File: src/rtl/riscv_branch_predictor_if.sv
// riscv_branch_predictor_if: fetch lookup, MEM resolution and statistics bundle
interface riscv_branch_predictor_if #(parameter int CNT_W = 16);
  logic [31:0] pc_i;
  logic pred_taken_o;
  logic [31:0] pred_target_o;
  logic res_valid_i;
  logic [31:0] res_pc_i;
  logic [2:0] res_BranchOp_i;
  logic res_taken_i;
  logic [31:0] res_target_i;
  logic res_pred_taken_i;
  logic [31:0] res_pred_target_i;
  logic mispredict_o;
  logic flush_o;
  logic [31:0] redirect_pc_o;
  logic [CNT_W-1:0] br_cnt_o;
  logic [CNT_W-1:0] miss_cnt_o;
  modport master (
    output pc_i, res_valid_i, res_pc_i, res_BranchOp_i, res_taken_i, res_target_i,
           res_pred_taken_i, res_pred_target_i,
    input pred_taken_o, pred_target_o, mispredict_o, flush_o, redirect_pc_o,
          br_cnt_o, miss_cnt_o
  );
  modport slave (
    input pc_i, res_valid_i, res_pc_i, res_BranchOp_i, res_taken_i, res_target_i,
          res_pred_taken_i, res_pred_target_i,
    output pred_taken_o, pred_target_o, mispredict_o, flush_o, redirect_pc_o,
           br_cnt_o, miss_cnt_o
  );
endinterface

File: src/rtl/riscv_branch_predictor.sv
// riscv_branch_predictor: direct-mapped BTB with 2-bit counters, MEM-stage mispredict detection and stats
module riscv_branch_predictor #(
  parameter int ENTRIES = 16,
  parameter int CNT_W = 16
) (
  input logic clk,
  input logic rst,
  riscv_branch_predictor_if.slave b
);
  localparam int IDX = $clog2(ENTRIES);
  localparam int TW = 30 - IDX;
  logic valid_q [ENTRIES];
  logic [TW-1:0] tag_q [ENTRIES];
  logic [31:0] target_q [ENTRIES];
  logic [1:0] ctr_q [ENTRIES];
  logic [CNT_W-1:0] br_cnt, miss_cnt;
  logic [IDX-1:0] idx, ridx;
  logic [TW-1:0] rtag;
  logic hit, rhit, ev, mis;
  // Fetch lookup against registered table state; forced to fall-through during reset
  always_comb begin
    idx = b.pc_i[IDX+1:2];
    hit = valid_q[idx] && tag_q[idx] == b.pc_i[31:IDX+2];
    b.pred_taken_o = !rst && hit && ctr_q[idx][1];
    b.pred_target_o = b.pred_taken_o ? target_q[idx] : b.pc_i + 32'd4;
  end
  // Resolution compare against the prediction that travelled with the instruction
  always_comb begin
    ridx = b.res_pc_i[IDX+1:2];
    rtag = b.res_pc_i[31:IDX+2];
    rhit = valid_q[ridx] && tag_q[ridx] == rtag;
    ev = !rst && b.res_valid_i && b.res_BranchOp_i != 3'b000;
    mis = ev && (b.res_taken_i != b.res_pred_taken_i ||
                 (b.res_taken_i && b.res_target_i != b.res_pred_target_i));
    b.mispredict_o = mis;
    b.flush_o = mis;
    b.redirect_pc_o = rst ? 32'd0 : b.res_taken_i ? b.res_target_i : b.res_pc_i + 32'd4;
    b.br_cnt_o = br_cnt;
    b.miss_cnt_o = miss_cnt;
  end
  // Table training and saturating statistics; a reset cycle swallows any event
  always_ff @(posedge clk) begin
    if (rst) begin
      for (int i = 0; i < ENTRIES; i++) begin
        valid_q[i] <= 1'b0;
        ctr_q[i] <= 2'b00;
      end
      br_cnt <= '0;
      miss_cnt <= '0;
    end else if (ev) begin
      if (br_cnt != '1) br_cnt <= br_cnt + CNT_W'(1);
      if (mis && miss_cnt != '1) miss_cnt <= miss_cnt + CNT_W'(1);
      if (b.res_BranchOp_i == 3'b001) begin
        valid_q[ridx] <= 1'b1;
        tag_q[ridx] <= rtag;
        target_q[ridx] <= b.res_target_i;
        ctr_q[ridx] <= 2'b11;
      end else if (b.res_BranchOp_i[2] && rhit) begin
        ctr_q[ridx] <= b.res_taken_i ? (ctr_q[ridx] == 2'b11 ? 2'b11 : ctr_q[ridx] + 2'd1)
                                     : (ctr_q[ridx] == 2'b00 ? 2'b00 : ctr_q[ridx] - 2'd1);
        if (b.res_taken_i) target_q[ridx] <= b.res_target_i;
      end else if (b.res_BranchOp_i[2] && b.res_taken_i) begin
        valid_q[ridx] <= 1'b1;
        tag_q[ridx] <= rtag;
        target_q[ridx] <= b.res_target_i;
        ctr_q[ridx] <= 2'b10;
      end
    end
  end
endmodule

File: src/flat_wrapper.sv
// flat-port wrapper written by rule: the top's interface ports become plain ports
module riscv_branch_predictor_flat 
#(
  parameter int ENTRIES = 16,
  parameter int CNT_W = 16
)
  (clk, rst, b_pc_i, b_res_valid_i, b_res_pc_i, b_res_BranchOp_i, b_res_taken_i, b_res_target_i, b_res_pred_taken_i, b_res_pred_target_i, b_pred_taken_o, b_pred_target_o, b_mispredict_o, b_flush_o, b_redirect_pc_o, b_br_cnt_o, b_miss_cnt_o);
  riscv_branch_predictor_if #(.CNT_W(CNT_W)) b_i ();
  input logic clk;
  input logic rst;
  input wire logic [$bits(b_i.pc_i)-1:0] b_pc_i;
  input wire logic [$bits(b_i.res_valid_i)-1:0] b_res_valid_i;
  input wire logic [$bits(b_i.res_pc_i)-1:0] b_res_pc_i;
  input wire logic [$bits(b_i.res_BranchOp_i)-1:0] b_res_BranchOp_i;
  input wire logic [$bits(b_i.res_taken_i)-1:0] b_res_taken_i;
  input wire logic [$bits(b_i.res_target_i)-1:0] b_res_target_i;
  input wire logic [$bits(b_i.res_pred_taken_i)-1:0] b_res_pred_taken_i;
  input wire logic [$bits(b_i.res_pred_target_i)-1:0] b_res_pred_target_i;
  output wire logic [$bits(b_i.pred_taken_o)-1:0] b_pred_taken_o;
  output wire logic [$bits(b_i.pred_target_o)-1:0] b_pred_target_o;
  output wire logic [$bits(b_i.mispredict_o)-1:0] b_mispredict_o;
  output wire logic [$bits(b_i.flush_o)-1:0] b_flush_o;
  output wire logic [$bits(b_i.redirect_pc_o)-1:0] b_redirect_pc_o;
  output wire logic [$bits(b_i.br_cnt_o)-1:0] b_br_cnt_o;
  output wire logic [$bits(b_i.miss_cnt_o)-1:0] b_miss_cnt_o;
  assign b_i.pc_i = b_pc_i;
  assign b_i.res_valid_i = b_res_valid_i;
  assign b_i.res_pc_i = b_res_pc_i;
  assign b_i.res_BranchOp_i = b_res_BranchOp_i;
  assign b_i.res_taken_i = b_res_taken_i;
  assign b_i.res_target_i = b_res_target_i;
  assign b_i.res_pred_taken_i = b_res_pred_taken_i;
  assign b_i.res_pred_target_i = b_res_pred_target_i;
  assign b_pred_taken_o = b_i.pred_taken_o;
  assign b_pred_target_o = b_i.pred_target_o;
  assign b_mispredict_o = b_i.mispredict_o;
  assign b_flush_o = b_i.flush_o;
  assign b_redirect_pc_o = b_i.redirect_pc_o;
  assign b_br_cnt_o = b_i.br_cnt_o;
  assign b_miss_cnt_o = b_i.miss_cnt_o;
  riscv_branch_predictor #(.ENTRIES(ENTRIES), .CNT_W(CNT_W)) u_core (.clk(clk), .rst(rst), .b(b_i));
endmodule
File: config.mk
export PLATFORM = asap7
export DESIGN_NAME = riscv_branch_predictor_flat
export DESIGN_NICKNAME = d
export VERILOG_FILES = /design/src/rtl/riscv_branch_predictor_if.sv /design/src/rtl/riscv_branch_predictor.sv /design/src/flat_wrapper.sv
export SDC_FILE = /design/constraint.sdc
export NUM_CORES = 1
export LEC_CHECK = 0
export ABC_AREA = 1
export BUFFER_PORTS_ARGS = -buffer_cell BUFx2_ASAP7_75t_R
export CAP_MARGIN = 20
export CORE_UTILIZATION = 30
export CORNER = BC
export CTS_BUF_LIST = BUFx8_ASAP7_75t_R
export DETAILED_ROUTE_END_ITERATION = 6
export GPL_TIMING_DRIVEN = 0
export PLACE_DENSITY = 0.45
export SKIP_LAST_GASP = 1
export SLEW_MARGIN = 30
export SYNTH_ARGS = -nofsm -noshare
export SYNTH_HDL_FRONTEND = slang
export SYNTH_SLANG_ARGS = --single-unit
File: constraint.sdc
# times in ps, capacitances in fF
create_clock -name clk -period 440 [get_ports clk]
set_clock_uncertainty 10 [all_clocks]
set_input_delay 0 -clock clk [delete_from_list [all_inputs] [get_ports clk]]
set_output_delay 0 -clock clk [all_outputs]
set_load 0.5 [all_outputs]
==> summary.md <==
| Metric | Value |
|---|---|
| First-pass GRT wire length | a little over 60 mm |
| Largest net degree at the start of global routing | 11 |
| Placer Congestion | between 0.6 and 0.7 |
| Pleak | roughly 660 nW |
| Worst-skew pair later-pin latency | approximately 100 ps |
| Cells after Synth | between 8000 and 9000 |
| Row count | roughly 210 |
| Placed insts | a little over 9000 |
| Routed wire per std cell | 4.98 um |
| Clock net sink count | ~1000 |
| TritonCTS buffer count | ~140 |
| Initial core utilization | 0.302 |
| Worst min path class | in -> reg |
| Final Cycle Share | 1.02 |
| Mapped Area | 994 um2 |
| Drt first pass iters | 5 |
| DR top layer | M7 |
| Status | finished with violations |
| Crit path required time | roughly 430 ps |
| Dpl ws | -50.3 ps |
| Final hold violations | 0 |
| Residual DRC | 0 |
| Antenna viol nets, final | 0 |
| Initial DRC Count | 1428 |
| Area growth syn-to-layout | 10.7% |
| WP data arrival | approximately 440 ps |
| Vias in the first global route | 70130 |
| Gr ovfl total | 0 |
| Maximum clock frequency | around 2.2 GHz |
| Synthesized area per cell | between 0.1 and 0.15 um2 |
| Critical Setup Path Class | in -> out |
| Die width | ~60 um |
| RSZ-0062 raised after global routing | yes |
| Post-synth cell types | between 40 and 50 |
| Seq/Total Area, Yosys | 0.296 |
| HPWL after detailed placement | between 30 and 40 mm |
| Die area | roughly 3500 um2 |
| Crit path to | b_pred_target_o[14] |
| M3 Wirelength | 24.3 mm |
| Final wirelength | 48.9 mm |
| FF-to-FF setup slack | 0.3 ps |
| Worst r2r path cells | 20 |
| Fin area | around 1100 um2 |
| #FFs+latches synth | slightly above 1000 |
| Synth warnings | 1 |
| # diodes | 0 |
| Critical path launch point | b_pc_i[3] |
| Clock Pin Slew Worst Setup and Hold Paths | 11 ps |
| Failing checks | negative setup slack |
| Core Util, Final | 0.334 |
| CTS tree | built |
| Nets | 9220 |
| Fin crit period | 448 ps |
| Share of cells above drive strength 1 | 0.234 |
| Maximum VDD drop | ~2.7 mV |
| Worst Max-Slew Pin Slew | ~150 ps |
| Setup crit start kind | primary input |
| Clk root buf | BUFx8 |
| Non-filler cells, final | approximately 9800 |
| Port buffer count | about 170 |
| Worst rel slew slack | 0.534 |
| Via density | roughly 8.7 |
| Critical-path maximum fanout | 10 |
| Placed Area | roughly 1000 um2 |
| Core footprint | 3290 um2 |
| M2 wire length | around 17 mm |
| Max-slew violations | 0 |
| Max_cap viols | 0 |
| Syn nets | ~8400 |
| Power Dens Cells | ~9200 nW/um2 |
| Fin worst setup slack | -7.60 ps |
| Endpoints failing setup | 11 |
| Bufs on Longest Clock Path | 4 |
| H-Tree Depth | 4 |
| M4 wire length | between 4 and 5 mm |
| R2r endpoint | u_core.target_q[5][28]$_DFFE_PP_ |
| Gr usage total | 0.159 |
| Die height | 59.6 um |
| Worst hold slack | 13.3 ps |
| Worst reg2reg path startpoint | u_core.tag_q[14][8]$_DFFE_PP_ |
| Io pins | roughly 240 |
| CP Capture Type | primary output |
| Vias | approximately 85000 |
[cell families after synthesis]
kind of cell,share of synthesized area
simple gates,0.296
compound gates,0.274
buf+inv,0.120
flops,0.296
xor+xnor,0.0140
fa+ha+maj,0.000264
[cells in the final DEF, fill, tap and decap left out, drive strengths merged, types with 161 or more instances in the layout]
| master | count |
|---|---|
| BUF | 1561 |
| NOR2 | 1535 |
| INV | 1257 |
| DFFHQN | 1008 |
| AOI21 | 773 |
| NOR3 | 539 |
| AO21 | 510 |
| NAND2 | 498 |
| OAI21 | 442 |
| OA21 | 255 |
| AO22 | 161 |
[timing repair]
item	CTS	global route
hold endpoints to repair	911	0
setup endpoints to repair	33	65
cloned	2	1
resized for setup	51	54
hold buffers	459	0
setup buffers	24	14
pin swaps	25	29
[how the worst min path moves through the flow]
stage	end	depth (start not counted)	start	slack (ps)
floorplan	b_pred_target_o[0]	2	b_pc_i[0]	0.8
global placement	u_core.tag_q[6][9]$_DFFE_PP_	2	b_res_pc_i[15]	21
detailed placement	u_core.tag_q[6][9]$_DFFE_PP_	2	b_res_pc_i[15]	21
CTS	u_core.tag_q[14][8]$_DFFE_PP_	9	b_res_pc_i[14]	0.04
global route	u_core.target_q[10][21]$_DFFE_PP_	10	b_res_target_i[21]	9
finish	u_core.target_q[11][24]$_DFFE_PP_	8	b_res_target_i[24]	13
[Yosys cell counts (all sizes together)]
master / instances / area, um2
AND4: 13 / 1.33
OR2: 5 / 0.437
DFFHQN: 1008 / 294
NOR2: 1535 / 135
AO22: 161 / 21.1
MAJ: 2 / 0.262
OA21: 255 / 26.0
OAI22: 34 / 4.96
AOI22: 66 / 9.62
AO221: 86 / 12.5
AND2: 98 / 8.57
OA22: 12 / 1.75
AOI211: 6 / 1.05
AOI21: 773 / 90.2
INV: 1206 / 52.9
AO21: 510 / 44.6
OA211: 24 / 2.80
OR4: 11 / 1.12
NOR3: 539 / 86.6
AND5: 2 / 0.233
OAI21: 442 / 51.6
NAND2: 498 / 44.1
OR5: 9 / 1.05
NAND3: 50 / 8.28
AO32: 31 / 3.62
BUF: 709 / 65.9
AOI221: 15 / 3.06
XNOR2: 7 / 1.12
XOR2: 80 / 12.8
AND3: 68 / 5.95
OR3: 15 / 1.31
[power by group]
part	internal [W]	total, W	switching [W]
logic	0.000930	0.00257	0.00164
clock network	0.00188	0.00335	0.00147
registers	0.00404	0.00423	0.000184
[per-stage QoR]
stage	power, W	setup TNS (ps)
after floorplan	0.00622	0
after global placement	0.00673	-24934
after detailed placement	0.00674	-24155
after CTS	0.0101	-32.7
after global routing	0.0103	-151
final	0.0102	-31.0
[critical path, stage by stage]
cell and delay (ps):
BUFx3 21, NOR2x2 23, BUFx2 37, BUFx2 43, BUFx2 39, BUFx2 38
BUFx2 36, BUFx2 41, AO221x1 36, OAI21x1 17, OA21x2 21, OAI21x1 9
BUFx3 15
[metal layers]
layer | up-vias | global-route usage
M1 | 28344 | -
M2 | 49323 | 0.321
M3 | 6221 | 0.338
M4 | 1163 | 0.0543
M5 | 26 | 0.0584
M6 | 4 | 0.00128
M7 | - | 0.000403
[flip-flops by register name, summed over array words and instances, names as in the netlist]
signal,flops
u_core.target_q,512
u_core.tag_q,416
u_core.ctr_q,32
u_core.b.br_cnt_o,16
u_core.b.miss_cnt_o,16
u_core.valid_q,16
[cell type report]
class | instances | area (um2)
tap | 638 | 18.6
fill | 16211 | 2190
multi-input combinational | 5347 | 584
timing repair buffer | 672 | 50.3
clock buffer | 181 | 31.7
sequential | 1008 | 294
buffer | 708 | 66.6
clock inverter | 51 | 2.52
inverter | 1206 | 53.1
Note: power is estimated with default switching activity, not from simulation.
